$ cat config.mk
export PLATFORM = asap7
export DESIGN_NAME = wb_arbiter
export DESIGN_NICKNAME = d
export VERILOG_FILES = /design/src/rtl/cpu_pkg.sv /design/src/rtl/sync_fifo.sv /design/src/rtl/wb_arbiter.sv
export SDC_FILE = /design/constraint.sdc
export NUM_CORES = 1
export LEC_CHECK = 0
export CAP_MARGIN = 20
export CORE_MARGIN = 1
export CORE_UTILIZATION = 64
export CORNER = TC
export CTS_BUF_LIST = BUFx16f_ASAP7_75t_R
export CTS_CLUSTER_DIAMETER = 10
export DETAILED_ROUTE_END_ITERATION = 6
export DONT_BUFFER_PORTS = 1
export GPL_TIMING_DRIVEN = 0
export HOLD_SLACK_MARGIN = 10.0
export PLACE_DENSITY = 0.82
export SLEW_MARGIN = 20
export SYNTH_ARGS = -nofsm -noshare
export SYNTH_HDL_FRONTEND = slang
export SYNTH_SLANG_ARGS = --single-unit
$ cat constraint.sdc
# times in ps, capacitances in fF
create_clock -name clk -period 450 [get_ports clk]
set_clock_uncertainty 15 [all_clocks]
set_input_delay 90 -clock clk [delete_from_list [all_inputs] [get_ports clk]]
set_output_delay 90 -clock clk [all_outputs]
set_load 0.5 [all_outputs]
$ cat src/rtl/cpu_pkg.sv
// cpu_pkg: core-wide widths and the write-back request record shared by
// the pipeline and the write-back path.
package cpu_pkg;
    localparam int XLEN   = 32;
    localparam int REG_AW = 5;

    typedef struct packed {
        logic [REG_AW-1:0] rd;
        logic [XLEN-1:0]   data;
    } wb_req_t;
endpackage

$ cat src/rtl/sync_fifo.sv
// sync_fifo: registered FIFO that also exposes per-entry valid bits and
// destination fields so the owner can build a pending-register mask.
module sync_fifo #(
    parameter int WIDTH = 37,
    parameter int DEPTH = 4,
    parameter int RD_W  = 5
) (
    input  logic                         clk,
    input  logic                         rst_n,
    input  logic                         push_i,
    input  logic                         pop_i,
    input  logic [WIDTH-1:0]             data_i,
    output logic [WIDTH-1:0]             data_o,
    output logic                         empty_o,
    output logic [$clog2(DEPTH):0]       count_o,
    output logic [DEPTH-1:0]             valid_o,
    output logic [DEPTH-1:0][RD_W-1:0]   rd_o
);
    localparam int AW = $clog2(DEPTH);

    logic [WIDTH-1:0] mem_q [DEPTH];
    logic [AW-1:0]    wr_ptr_q, wr_ptr_d, rd_ptr_q, rd_ptr_d;
    logic [AW:0]      count_q, count_d;
    logic [DEPTH-1:0] valid_q, valid_d;
    logic             full, do_push, do_pop;

    // count never exceeds DEPTH (a power of two), so its MSB alone means full
    assign full    = count_q[AW];
    assign empty_o = count_q == '0;
    assign count_o = count_q;
    assign valid_o = valid_q;
    assign data_o  = mem_q[rd_ptr_q];
    assign do_push = push_i && !full;
    assign do_pop  = pop_i && !empty_o;

    always_comb begin
        wr_ptr_d = do_push ? wr_ptr_q + 1'b1 : wr_ptr_q;
        rd_ptr_d = do_pop ? rd_ptr_q + 1'b1 : rd_ptr_q;
        count_d  = count_q + (AW+1)'(do_push) - (AW+1)'(do_pop);
        valid_d  = (valid_q & ~(DEPTH'(do_pop) << rd_ptr_q)) | (DEPTH'(do_push) << wr_ptr_q);
    end

    always_ff @(posedge clk or negedge rst_n) begin
        if (!rst_n) begin
            wr_ptr_q <= '0;
            rd_ptr_q <= '0;
            count_q  <= '0;
            valid_q  <= '0;
        end else begin
            wr_ptr_q <= wr_ptr_d;
            rd_ptr_q <= rd_ptr_d;
            count_q  <= count_d;
            valid_q  <= valid_d;
        end
    end

    always_ff @(posedge clk) begin
        if (do_push) mem_q[wr_ptr_q] <= data_i;
    end

    for (genvar i = 0; i < DEPTH; i++) begin : g_rd
        assign rd_o[i] = mem_q[i][WIDTH-1 -: RD_W];
    end
endmodule

$ cat src/rtl/wb_arbiter.sv
// wb_arbiter: sole owner of the register-file write port; merges fixed-timing
// pipeline write-backs with buffered long-latency results.
module wb_arbiter #(
    parameter int XLEN         = cpu_pkg::XLEN,
    parameter int DEPTH        = 4,
    parameter int STARVE_LIMIT = 8
) (
    input  logic                       clk,
    input  logic                       rst_n,
    input  logic                       alu_valid,
    input  logic [cpu_pkg::REG_AW-1:0] alu_rd,
    input  logic [XLEN-1:0]            alu_data,
    output logic                       pipe_stall,
    input  logic                       async_valid,
    output logic                       async_ready,
    input  logic [cpu_pkg::REG_AW-1:0] async_rd,
    input  logic [XLEN-1:0]            async_data,
    output logic                       rf_we,
    output logic [cpu_pkg::REG_AW-1:0] rf_rd_addr,
    output logic [XLEN-1:0]            rf_wdata,
    output logic [31:0]                pending_mask
);
    import cpu_pkg::REG_AW;

    localparam int CW = $clog2(DEPTH) + 1;

    typedef struct packed {
        logic [REG_AW-1:0] rd;
        logic [XLEN-1:0]   data;
    } req_t;

    req_t                         out_q, out_d, head, async_req;
    logic                         we_q, we_d;
    logic [7:0]                   starve_q, starve_d;
    logic                         fifo_empty, push, pop, alu_take;
    logic [CW-1:0]                fifo_count;
    logic [DEPTH-1:0]             fifo_valid;
    logic [DEPTH-1:0][REG_AW-1:0] fifo_rd;
    logic [31:0]                  mask;

    assign async_req   = {async_rd, async_data};
    assign async_ready = fifo_count != CW'(DEPTH);
    assign pipe_stall  = (starve_q == 8'(STARVE_LIMIT)) && alu_valid;
    assign alu_take    = alu_valid && alu_rd != '0 && !pipe_stall;
    // A stalled or idle pipeline always leaves the slot to the FIFO head
    assign pop         = !fifo_empty && !alu_take;
    assign push        = async_valid && async_ready && async_rd != '0;

    sync_fifo #(
        .WIDTH ($bits(req_t)),
        .DEPTH (DEPTH),
        .RD_W  (REG_AW)
    ) u_fifo (
        .clk     (clk),
        .rst_n   (rst_n),
        .push_i  (push),
        .pop_i   (pop),
        .data_i  (async_req),
        .data_o  (head),
        .empty_o (fifo_empty),
        .count_o (fifo_count),
        .valid_o (fifo_valid),
        .rd_o    (fifo_rd)
    );

    always_comb begin
        we_d     = alu_take || pop;
        out_d    = alu_take ? {alu_rd, alu_data} : pop ? head : out_q;
        starve_d = (pop || fifo_empty) ? '0 : starve_q + 8'd1;
    end

    always_ff @(posedge clk or negedge rst_n) begin
        if (!rst_n) begin
            we_q     <= 1'b0;
            out_q    <= '0;
            starve_q <= '0;
        end else begin
            we_q     <= we_d;
            out_q    <= out_d;
            starve_q <= starve_d;
        end
    end

    always_comb begin
        mask = '0;
        for (int i = 0; i < DEPTH; i++)
            if (fifo_valid[i]) mask[fifo_rd[i]] = 1'b1;
        if (we_q) mask[out_q.rd] = 1'b1;
        mask[0] = 1'b0;
    end

    assign rf_we        = we_q;
    assign rf_rd_addr   = out_q.rd;
    assign rf_wdata     = out_q.data;
    assign pending_mask = mask;
endmodule

After elaboration in Yosys (flattened, before gate mapping) --
Memory sizes are Yosys's and may differ from the RTL's. Cells that the tools add are included.
Word-level totals: flip-flop bits (word level) 57, latch bits 0, RAM bits 148, memory bits (read-only) 0, bits of input ports 78, output and inout port bits 72, word-level logic and storage cells 78, memories 1
Operators by class: add/subtract/negate cells 5, $mul 0, divide/modulo/power cells 0, order comparisons 10, equality and inequality tests 2, shift-type cells 2, mux-type cells 20, bitwise operators 7, reduce and logical (&&, ||, !) cells 23
Memories:
- u_fifo.mem_q | words 4, width 37, read ports 5, clocked after Yosys merged registers in 0, write ports 1, line sync_fifo.sv:21 | logic [WIDTH-1:0] mem_q [DEPTH];
Operators with widths (count):
- two-way mux 32 bit | 5
- OR 32 bit | 4
- two-way mux 37 bit | 2
- < comparator 5 x 6 -> 1 bit (second input constant) | 5
- demux 1 bit (select 5 bit) | 5
- >= comparator 5 x 1 -> 1 bit (second input constant) | 5
- logical AND 1 bit | 13
- nonzero test 5 bit | 2
- adder 8 x 1 -> 8 bit (second input constant) | 1
- equality test 8 x 4 -> 1 bit (second input constant) | 1
- two-way mux 8 bit | 1
- << shifter 1 x 2 -> 4 bit | 2
- two-way mux 1 bit | 7
- adder 2 x 1 -> 2 bit (second input constant) | 2
- AND 4 bit | 1
- logical NOT 1 bit | 4
- NOT 4 bit | 1
- OR 4 bit | 1
- adder 3 x 1 -> 3 bit | 1
- logical NOT 3 bit | 1
- != test 3 bit (second input constant) | 1
- subtractor 3 x 1 -> 3 bit | 1
- logical OR 1 bit | 2
- nonzero test 2 bit | 1

Depth between registers and ports, before layout --
Gate-level depths: netlist (run 1). An unclocked memory read counts as a cell.
depth after elaboration 14, depth in mapped cells 10, mapped depth without buffers 7

Hierarchy --
Synthesis (run 1) repeated with hierarchy kept, for this count alone.
Second synthesis, totals: cells, all modules 1399, area total of the unflattened synthesis 170.090 um^2
Modules (own cells, without submodules):
- sync_fifo | times used 1, cells an instance 909, area each 112.251 um^2, seq. area each 47.327 um^2
- wb_arbiter | times used 1, cells an instance 490, area each 57.839 um^2, seq. area each 17.438 um^2

Worst setup path before layout (run 1) --
Ideal clock, no wire load.
path type input to register, start point in alu_rd[4] (netlist name), end point reg u_fifo.count_q[2], in the netlist u_fifo.count_o[2], setup time 18.9 ps, data arrival time 333.8 ps, required time 416.1 ps, setup slack 82.3 ps, stages 8, buffers on the path 1, cell sequence OR5x1 > NAND2x1 > BUFx2 > OR4x1 > OAI21x1 > FAx1 > XNOR2x2 > XNOR2x2
On the way: longest elaborated chain between the ends 7
Ends and longest elaborated chain:
- from (decl) | line wb_arbiter.sv:11 | input logic [cpu_pkg::REG_AW-1:0] alu_rd,
- nonzero test 5 bit | line wb_arbiter.sv:44 | assign alu_take = alu_valid && alu_rd != '0 && !pipe_stall;
- logical AND 1 bit (2 in a row) | line wb_arbiter.sv:44
- logical NOT 1 bit | line wb_arbiter.sv:46 | assign pop = !fifo_empty && !alu_take;
- logical AND 1 bit | line wb_arbiter.sv:46
- logical AND 1 bit | line sync_fifo.sv:34 | assign do_pop = pop_i && !empty_o;
- subtractor 3 x 1 -> 3 bit | line sync_fifo.sv:39 | count_d = count_q + (AW+1)'(do_push) - (AW+1)'(do_pop);
- net u_fifo.count_d[2] | line sync_fifo.sv:23 | logic [AW:0] count_q, count_d;
- to (signal assigned) | line sync_fifo.sv:52 | count_q <= count_d;
- to (decl) | line sync_fifo.sv:23
The timed path passes the listed nets, and every way through them passes these cells. A chain may end at the register's enable or synchronous reset.

Worst setup path in the final report (run 1) --
start point reg starve_q[1], end point out pipe_stall
On the way: longest elaborated chain between the ends 2
Ends and longest elaborated chain:
- from (decl) | line wb_arbiter.sv:34 | logic [7:0] starve_q, starve_d;
- from (signal assigned) | line wb_arbiter.sv:80 | starve_q <= starve_d;
- equality test 8 x 4 -> 1 bit | line wb_arbiter.sv:43 | assign pipe_stall = (starve_q == 8'(STARVE_LIMIT)) && alu_valid;
- logical AND 1 bit | line wb_arbiter.sv:43
- to (decl) | line wb_arbiter.sv:13 | output logic pipe_stall,
No other way between the ends.

==> impl_metrics.env, run 1 <==
export IMPL_vdd_drop_max_uv=8224
export IMPL_top_level_ports=150
export IMPL_ys_ff_latch=205
export IMPL_syn_inst=1269
export IMPL_reg2reg_to="u_fifo.count_o[2]$_DFF_PN0_"
export IMPL_timing_critical_path_from_type="flop"
export IMPL_initialDrtViolationCount=328
export IMPL_reg2reg_depth=8
export IMPL_yosysTopAreaCell="DFFHQNx1"
export IMPL_root_buffer="BUFx16f"
export IMPL_synth_distinct_cells=39
export IMPL_holdBufCountCts=19
export IMPL_grt_overflow=0
export IMPL_hold_start="async_data[4]"
export IMPL_cts_tree="built"
export IMPL_syn2layout_area_growth_pct=8.295
export IMPL_syn_avg_cell_area_um2=0.1309
export IMPL_worst_pin_slew_ps=134.5
export IMPL_viasPerCell=8.178
export IMPL_path_buf_inv=1
export IMPL_clkTransAtPathRegs_ps=23
export IMPL_max_stage_delay_ps=78
export IMPL_slew_headroom=0.5796
export IMPL_n_antenna_cell=0
export IMPL_power_density_nw_per_um2=18090
export IMPL_drt_wl_total_mm=3.987
export IMPL_finalMaxSlewViolations=0
export IMPL_grt_pass1_vias=11090
export IMPL_drive_above_1_share=0.2675
export IMPL_io_buffers=0
export IMPL_holdPathStages=1
export IMPL_die_y_um=18.11
export IMPL_cp_arrival_ps=310
export IMPL_worstSetupPathType="reg -> out"
export IMPL_grt_max_degree=58
export IMPL_dp_hpwl_mm=2.845
export IMPL_drc_errors=0
export IMPL_ys_warnings_count=1
export IMPL_p_total_mw=3.254
export IMPL_dieArea_um2=327.9
export IMPL_fill_cells=1378
export IMPL_crit_top_cell="AND2x2"
export IMPL_yosysTopAreaCellShare=0.2598
export IMPL_nets=1455
export IMPL_grt_pass1_wl_mm=5.907
export IMPL_clock_path_buffers=3
export IMPL_synth_area_um2=166.1
export IMPL_cts_setup_buffers=0
export IMPL_cts_sinks=205
export IMPL_layout_min_cycle_time_ps=415.4
export IMPL_holdWs_ps=9.033
export IMPL_hold_viol=0
export IMPL_regToRegSetupSlack_ps=68
export IMPL_end_kind="primary output"
export IMPL_wl_per_cell_um=2.656
export IMPL_finalSetupViolations=0
export IMPL_hold_end="u_fifo.mem_q[0][4]$_DFFE_PP_"
export IMPL_critical_path_max_fanout=10
export IMPL_synth_area_leaders="DFFHQNx1 26%, DFFASRHQNx1 13%, NOR2x1 7.7%"
export IMPL_core_um2=255.5
export IMPL_chipWidth_um=18.11
export IMPL_start_util=0.6501
export IMPL_setup_tns_final_ps=0
export IMPL_ant_nets=0
export IMPL_gp_routability_congestion=0.6404
export IMPL_grt_usage=0.1419
export IMPL_period_share=0.9231
export IMPL_num_rows=59
export IMPL_cp_required_ps=345
export IMPL_rr_startpoint="starve_q[1]$_DFF_PN0_"
export IMPL_insertion_delay_ps=68
export IMPL_status="finished, final reports clean"
export IMPL_numCtsBuffers=13
export IMPL_synth_yosys_seq_area_share=0.3899
export IMPL_dr_pass1_iters=4
export IMPL_grt_setup_unrepaired="false"
export IMPL_fmax_mhz=2407
export IMPL_h_tree_depth=1
export IMPL_vias=12280
export IMPL_path_delay_family="simple AND/OR/NAND/NOR gates"
export IMPL_crit_chain="AND2x2, AND5x1, BUFx2, AND2x2"
export IMPL_p_leak_nw=139.7
export IMPL_dp_cells=1443
export IMPL_hold_path_class="in -> reg"
export IMPL_drv_cap=0
export IMPL_final_cells=1501
export IMPL_cpMaxStageDelayCell="DFFASRHQNx1"
==> how the worst max path moves through the flow <==
| stage | from | endpoint | slack, ps | depth (start not counted) |
|---|---|---|---|---|
| 2_1_floorplan | alu_rd[4] | u_fifo.count_o[2]$_DFF_PN0_ | 82 | 8 |
| 3_3_place_gp | alu_rd[4] | u_fifo.count_o[2]$_DFF_PN0_ | 56 | 8 |
| 3_5_place_dp | alu_rd[4] | u_fifo.count_o[2]$_DFF_PN0_ | 54 | 8 |
| 4_1_cts | starve_q[1]$_DFF_PN0_ | pipe_stall | 35 | 4 |
| 5_1_grt | starve_q[1]$_DFF_PN0_ | pipe_stall | 26 | 4 |
| 6_report | starve_q[1]$_DFF_PN0_ | pipe_stall | 35 | 4 |
==> cell usage in the layout, fill, tap and decap left out, types with 20 or more instances in the layout <==
cell           n
AND2x2        20
AND3x1        58
AND4x1        21
AO21x1       127
AO21x2        27
AO221x1       33
BUFx2         93
DFFASRHQNx1   57
DFFHQNx1     148
INVx1        137
NAND2x1      123
NOR2x1       147
OA211x2       75
OA21x2        42
OA31x2        37
OR3x1         53
TIEHIx1       57
==> synth_stat cells <==
| library cell | instances |
|---|---|
| AND2x2 | 20 |
| AND2x4 | 1 |
| AND3x1 | 58 |
| AND4x1 | 21 |
| AND4x2 | 3 |
| AND5x1 | 7 |
| AO21x1 | 127 |
| AO21x2 | 27 |
| AO221x1 | 33 |
| AO222x2 | 2 |
| AO22x1 | 17 |
| AO32x1 | 8 |
| AOI22x1 | 1 |
| BUFx12f | 6 |
| BUFx2 | 58 |
| BUFx3 | 18 |
| BUFx4f | 3 |
| BUFx6f | 11 |
| DFFASRHQNx1 | 57 |
| DFFHQNx1 | 148 |
| FAx1 | 1 |
| INVx1 | 136 |
| NAND2x1 | 123 |
| NAND3x1 | 2 |
| NOR2x1 | 147 |
| NOR3x1 | 5 |
| OA211x2 | 75 |
| OA21x2 | 42 |
| OA221x2 | 1 |
| OA31x2 | 37 |
| OAI21x1 | 2 |
| OR2x2 | 2 |
| OR3x1 | 53 |
| OR4x1 | 4 |
| OR5x1 | 4 |
| TIEHIx1 | 1 |
| TIELOx1 | 1 |
| XNOR2x2 | 5 |
| XOR2x2 | 2 |
==> metrics by stage <==
stage                 util  area, µm²  setup WS [ps]
floorplan                -      168.5          82.27
global placement    0.6732      172.0          56.23
detailed placement  0.6732      172.0          54.37
CTS                 0.6992      178.6          35.29
global route        0.7040      179.9          26.03
finish              0.7040      179.9          34.62
==> layer usage <==
layer / global-route usage / vias to the layer above / wire length (µm)
M1: - / 4531 / -
M2: 0.3259 / 6517 / 1341
M3: 0.2950 / 1082 / 1912
M4: 0.04011 / 145 / 588
M5: 0.03101 / 0 / 145
M6: 0 / 0 / 0
M7: 0 / - / 0
==> worst reg2reg max path: cells and delay by family (launching register included) <==
family                     cells  stage delay [ps]
adders and majority gates      1               27
buffers and inverters          2               55
AOI/OAI and AO/OA              1               31
xor gates and xnor gates       2               71
and+or+nand+nor                2               89
DFF                            1               78
==> power by group <==
| part | switching [mW] | total (mW) | internal [mW] |
|---|---|---|---|
| combinational | 0.784 | 1.61 | 0.825 |
| clock | 0.203 | 0.414 | 0.211 |
| sequential | 0.224 | 1.23 | 1.01 |
==> sequential cells by signal, indices dropped and copies added, names as in the netlist <==
| name | cells |
|---|---|
| rf_wdata | 32 |
| rf_rd_addr | 5 |
| u_fifo.valid_o | 4 |
| u_fifo.mem_q | 148 |
| rf_we | 1 |
| u_fifo.count_o | 3 |
| starve_q | 8 |
| u_fifo.rd_ptr_q | 2 |
| u_fifo.wr_ptr_q | 2 |
==> layout make-up <==
cell class              instances  area [µm²]  area share
well taps                     118       3.441     0.01913
clock inverters                 9      0.9914    0.005512
multi-input cells             830       85.96      0.4779
flip-flops and latches        205       64.76      0.3601
plain buffers                  96       9.331     0.05188
inverters                     136       5.949     0.03307
repair buffers                 36       2.726     0.01516
clock buffers                  13       4.170     0.02318
tie cells                      58       2.537     0.01410
==> logic make-up (layout without fill, tap and decap cells) <==
group | count (synthesis) | count (layout) | share of synthesized area
fa+ha+maj | 1 | 1 | 0.001229
buf+inv | 232 | 290 | 0.09199
xor+xnor | 7 | 7 | 0.006759
other cells | 2 | 58 | 0.0005267
flops | 205 | 205 | 0.3899
compound gates | 372 | 372 | 0.2645
simple gates | 450 | 450 | 0.2451
(Power assumes the default switching activity.)
==> inputs of run 2 (changes only) <==
--- a/config.mk
+++ b/config.mk
@@ -7,15 +7,13 @@
 export LEC_CHECK = 0
 export CAP_MARGIN = 20
 export CORE_MARGIN = 1
-export CORE_UTILIZATION = 64
+export CORE_UTILIZATION = 55
 export CORNER = TC
-export CTS_BUF_LIST = BUFx16f_ASAP7_75t_R
 export CTS_CLUSTER_DIAMETER = 10
 export DETAILED_ROUTE_END_ITERATION = 6
 export DONT_BUFFER_PORTS = 1
 export GPL_TIMING_DRIVEN = 0
-export HOLD_SLACK_MARGIN = 10.0
-export PLACE_DENSITY = 0.82
+export PLACE_DENSITY = 0.73
 export SLEW_MARGIN = 20
 export SYNTH_ARGS = -nofsm -noshare
 export SYNTH_HDL_FRONTEND = slang
==> run 2 against run 1 <==
  * Register-to-register slack worse by 2 ps
  * Maximum frequency down 4.3%
  * Worst hold slack worse by 4.2 ps
  * Largest power group unchanged
==> impl_metrics.env, run 2 (same netlist as run 1, synthesis figures left out) <==
export IMPL_chipWidth_um=19.38
export IMPL_die_y_um=19.38
export IMPL_numCtsBuffers=25
export IMPL_worstSetupPathType="reg -> out"
export IMPL_layout_min_cycle_time_ps=434.1
export IMPL_insertion_delay_ps=97
export IMPL_crit_chain="BUFx6f, AND2x2, AND5x1, BUFx2, AND2x2"
export IMPL_gp_routability_congestion=0.5869
export IMPL_cts_sinks=205
export IMPL_drt_m2_wl_mm=1.519
export IMPL_h_tree_depth=1
export IMPL_finalSetupViolations=0
export IMPL_p_int_mw=2.100
export IMPL_clock_path_buffers=3
export IMPL_end_kind="primary output"
export IMPL_clkPwrFrac=0.136
export IMPL_fmax_mhz=2303
export IMPL_power_switching_mw=1.208
export IMPL_slew_headroom=0.6123
export IMPL_final_common_cell="BUFx2"
export IMPL_top_level_ports=150
export IMPL_largest_register_ffs=148
export IMPL_num_rows=64
export IMPL_wl_per_cell_um=2.574
export IMPL_grt_overflow=0
export IMPL_grt_usage=0.1290
export IMPL_postLayoutSetupSlackWorst_ps=15.87
export IMPL_viasPerCell=7.962
export IMPL_crit_top_cell="AND2x2"
export IMPL_period_share=0.9647
export IMPL_clkTransAtPathRegs_ps=16
export IMPL_finalMaxSlewViolations=0
export IMPL_grt_pass1_vias=11150
export IMPL_core_um2=299.5
export IMPL_dp_hpwl_mm=2.870
export IMPL_ant_nets=0
export IMPL_mostFrequentLayoutCells="158 x BUFx2, 148 x DFFHQNx1, 147 x NOR2x1"
export IMPL_syn2layout_area_growth_pct=11.89
export IMPL_grt_setup_unrepaired="false"
export IMPL_cp_required_ps=345
export IMPL_io_buffers=0
export IMPL_hold_path_class="in -> reg"
export IMPL_grt_max_degree=58
export IMPL_cp_arrival_ps=329
export IMPL_status="finished, final reports clean"
export IMPL_wl_m3_mm=1.974
export IMPL_post_place_ws_ps=54.35
export IMPL_setup_tns_final_ps=0
export IMPL_cpMaxStageDelayCell="DFFASRHQNx1"
export IMPL_n_antenna_cell=0
export IMPL_drive_above_1_share=0.3102
export IMPL_drc_errors=0
export IMPL_top_register="u_fifo.mem_q"
export IMPL_vias=12700
export IMPL_vdd_drop_max_uv=4374
export IMPL_root_buffer="BUFx4"
export IMPL_p_seq_frac=0.372
export IMPL_max_stage_delay_ps=59
export IMPL_nets=1527
export IMPL_grt_pass1_wl_mm=6.072
export IMPL_dr_wl_m4_um=468
export IMPL_timing_critical_path_from_type="flop"
export IMPL_drv_cap=0
export IMPL_power_density_nw_per_um2=17800
export IMPL_dieArea_um2=375.5
export IMPL_critical_path_max_fanout=10
export IMPL_initialDrtViolationCount=321
export IMPL_drt_wl_total_mm=4.105
export IMPL_dr_pass1_iters=4
export IMPL_combPwrFrac=0.492
export IMPL_p_leak_nw=144.7
export IMPL_hold_viol=0
export IMPL_worst_pin_slew_ps=124.0
export IMPL_switching_share=0.3651
export IMPL_cts_tree="built"
export IMPL_start_util=0.5545
run 2: changes by cell type in the layout (fill, tap and decap cells not counted), moves of 3 or more:
cell / previous run / this run
BUFx4f: 3 / 11
BUFx8: 1 / 23
BUFx3: 18 / 21
BUFx16f: 13 / 0
BUFx2: 93 / 158
INVx2: 5 / 0
BUFx10: 0 / 3
BUFx4: 0 / 3
run 2: stage by stage:
step	instances	power, mW	utilization	hold slack (ps)	cell area, µm²
2_1_floorplan	1325	2.621	-	40.27	168.5
3_3_place_gp	1453	2.815	0.5752	42.70	172.3
3_5_place_dp	1453	2.824	0.5752	42.40	172.3
4_1_cts	1544	3.284	0.6079	0.02691	182.1
5_1_grt	1595	3.407	0.6205	0.1237	185.9
6_report	1595	3.308	0.6205	4.789	185.9
run 2: final timing paths:
check                                       startpoint                       endpoint  slack [ps]  cells past startpoint
max                              starve_q[0]$_DFF_PN0_                     pipe_stall          16                      5
min                                        async_rd[4]  u_fifo.mem_q[1][36]$_DFFE_PP_           5                      2
max reg2reg                      starve_q[1]$_DFF_PN0_    u_fifo.count_o[2]$_DFF_PN0_          66                     10
min reg2reg                u_fifo.valid_o[0]$_DFF_PN0_    u_fifo.valid_o[0]$_DFF_PN0_          42                      1
max in group asynchronous                        rst_n        rf_wdata[2]$_DFFE_PN0P_         360                      3
min in group asynchronous                        rst_n       rf_wdata[25]$_DFFE_PN0P_          13                      3
run 2: layout make-up:
| cell class | count | area (µm²) |
|---|---|---|
| fill | 1644 | 113.7 |
| multi-input combinational | 830 | 85.96 |
| tap | 128 | 3.732 |
| timing repair buffer | 96 | 7.144 |
| tie | 58 | 2.537 |
| sequential | 205 | 64.76 |
| inverter | 136 | 5.949 |
| buffer | 96 | 9.331 |
| clock buffer | 44 | 6.284 |
| clock inverter | 2 | 0.1458 |
run 2: power by group through the flow:
stage	combinational (mW)	clock [mW]	sequential, mW
global placement	1.57	0	1.24
detailed placement	1.58	0	1.25
CTS	1.60	0.452	1.23
floorplan	1.40	0	1.22
finish	1.63	0.451	1.23
global route	1.69	0.468	1.25
run 2: repair_timing:
action	CTS	global route
endpoints found under the hold margin	209	108
setup endpoints to repair	0	1
hold buffers	45	48
setup buffers	0	3
run 2: worst max-delay path, delay by kind of cell (launching register included):
family        cells  cell delay [ps]
buf+inv           2               68
flops             1               59
simple gates      3              104
run 2: routing by layer:
metal	part of all wire	track usage	up-vias
M5	0.035	0.02916	0
M2	0.37	0.3033	6929
M4	0.11	0.03056	155
M6	0	0	0
M1	-	-	4687
M3	0.48	0.2653	928
M7	0	0	-
==> inputs of run 3 (changes only) <==
==> constraint.sdc (replaced) <==
# times in ps, capacitances in fF
create_clock -name clk -period 550 [get_ports clk]
set_clock_uncertainty 15 [all_clocks]
set_input_delay 110 -clock clk [delete_from_list [all_inputs] [get_ports clk]]
set_output_delay 110 -clock clk [all_outputs]
set_load 0.5 [all_outputs]
==> run 3 against run 2 <==
  * Cell count is 3.2% lower
  * Die area stayed put
  * Sequential share of layout area increased by 0.72 points
  * Combinational power shrank 19%
  * Worst hold slack improved by 0.86 ps
  * Total power fell by 19%
  * First-iteration DRC count rose by 10%
  * Critical endpoint unchanged
==> impl_metrics.env, run 3 (same netlist as run 1, synthesis figures left out) <==
export IMPL_dr_pass1_iters=4
export IMPL_final_common_cell="DFFHQNx1"
export IMPL_syn2layout_area_growth_pct=9.630
export IMPL_setup_tns_final_ps=0
export IMPL_grt_max_degree=58
export IMPL_start_util=0.5545
export IMPL_finalSetupViolations=0
export IMPL_critical_path_max_fanout=10
export IMPL_vdd_drop_max_uv=3575
export IMPL_cts_sinks=205
export IMPL_cp_required_ps=425
export IMPL_power_density_nw_per_um2=14800
export IMPL_wl_per_cell_um=2.668
export IMPL_finalMaxSlewViolations=0
export IMPL_ant_nets=0
export IMPL_grt_pass1_wl_mm=6.031
export IMPL_dieArea_um2=375.5
export IMPL_initialDrtViolationCount=353
export IMPL_clkTransAtPathRegs_ps=16
export IMPL_numCtsBuffers=25
export IMPL_grt_usage=0.1284
export IMPL_root_buffer="BUFx4"
export IMPL_end_kind="primary output"
export IMPL_hold_path_class="in -> reg"
export IMPL_fin_area_um2=182.1
export IMPL_period_share=0.8333
export IMPL_num_rows=64
export IMPL_cp_arrival_ps=333
export IMPL_worst_pin_slew_ps=124.3
export IMPL_postLayoutSetupSlackWorst_ps=91.70
export IMPL_grt_pass1_vias=11000
export IMPL_cts_tree="built"
export IMPL_gp_routability_congestion=0.5869
export IMPL_nets=1476
export IMPL_top_register="u_fifo.mem_q"
export IMPL_regArea_um2=64.76
export IMPL_viasPerCell=8.116
export IMPL_fmax_mhz=2182
export IMPL_post_place_ws_ps=134.4
export IMPL_status="finished, final reports clean"
export IMPL_chipWidth_um=19.38
export IMPL_die_y_um=19.38
export IMPL_dp_hpwl_mm=2.870
export IMPL_hold_viol=0
export IMPL_insertion_delay_ps=97
export IMPL_mostFrequentLayoutCells="148 x DFFHQNx1, 147 x NOR2x1, 136 x INVx1"
export IMPL_drt_wl_total_mm=4.120
export IMPL_h_tree_depth=1
export IMPL_drc_errors=0
export IMPL_grt_setup_unrepaired="false"
export IMPL_p_leak_nw=141.0
export IMPL_drive_above_1_share=0.2853
export IMPL_drv_cap=0
export IMPL_slew_headroom=0.6117
export IMPL_worstSetupPathType="reg -> out"
export IMPL_core_um2=299.5
export IMPL_multi_input_area_um2=85.96
export IMPL_grt_overflow=0
export IMPL_n_antenna_cell=0
export IMPL_top_level_ports=150
export IMPL_io_buffers=0
export IMPL_clock_path_buffers=3
export IMPL_fill_cells=1644
export IMPL_largest_register_ffs=148
export IMPL_layout_min_cycle_time_ps=458.3
export IMPL_timing_critical_path_from_type="flop"
export IMPL_vias=12530
export IMPL_placed_area_um2=172.3
## run 3: path summary, 6_finish.rpt
| path | start | slack [ps] | depth (start not counted) | end |
|---|---|---|---|---|
| worst max-delay path | starve_q[1]$_DFF_PN0_ | 92 | 4 | pipe_stall |
| worst min-delay path | async_data[25] | 6 | 1 | u_fifo.mem_q[3][25]$_DFFE_PP_ |
| min in group asynchronous | rst_n | 18 | 2 | rf_wdata[25]$_DFFE_PN0P_ |
| worst min register to register | u_fifo.valid_o[0]$_DFF_PN0_ | 43 | 1 | u_fifo.valid_o[0]$_DFF_PN0_ |
| max in group asynchronous | rst_n | 455 | 2 | u_fifo.valid_o[1]$_DFF_PN0_ |
| worst max register to register | starve_q[1]$_DFF_PN0_ | 171 | 8 | u_fifo.count_o[2]$_DFF_PN0_ |
## run 3: per-layer routing
metal  wire length (µm)  up-vias  global-route usage
M7                    0        -                   0
M6                    0        0                   0
M5                  158        2             0.03126
M4                  513      159             0.03130
M3                 1952      967              0.2604
M2                 1497     6818              0.3035
M1                    -     4585                   -
## run 3: critical path: stages, from the launching register on
cell and delay, ps:
DFFASRHQNx1 80, AND2x2 28, AND5x1 55, BUFx2 44
AND2x2 28
## run 3: timing repair
action	CTS	global route
endpoints found under the hold margin	136	56
hold buffers	23	22
setup buffers	0	0
## run 3: final cells by class
| cell class | instances | area share |
|---|---|---|
| repair buffers | 45 | 0.01858 |
| tie cells | 58 | 0.01393 |
| well taps | 128 | 0.02050 |
| clock inverters | 2 | 0.0008007 |
| inverters | 136 | 0.03267 |
| plain buffers | 96 | 0.05124 |
| clock buffers | 44 | 0.03451 |
| multi-input cells | 830 | 0.4721 |
| flip-flops and latches | 205 | 0.3557 |
## run 3: metrics by stage
stage            util  cells  hold WS (ps)  total power, mW
5_1_grt        0.6079   1544       0.01425            2.776
2_1_floorplan       -   1325         40.27            2.144
6_report       0.6079   1544         5.652            2.695
3_5_place_dp   0.5752   1453         42.40            2.311
4_1_cts        0.6026   1522        0.4021            2.681
3_3_place_gp   0.5752   1453         42.70            2.303
## run 3: where the power goes
group / leakage, nW / switching, mW / internal, mW
Sequential: 44.2 / 0.181 / 0.826
Clock: 8.32 / 0.160 / 0.209
Combinational: 88.5 / 0.643 / 0.676
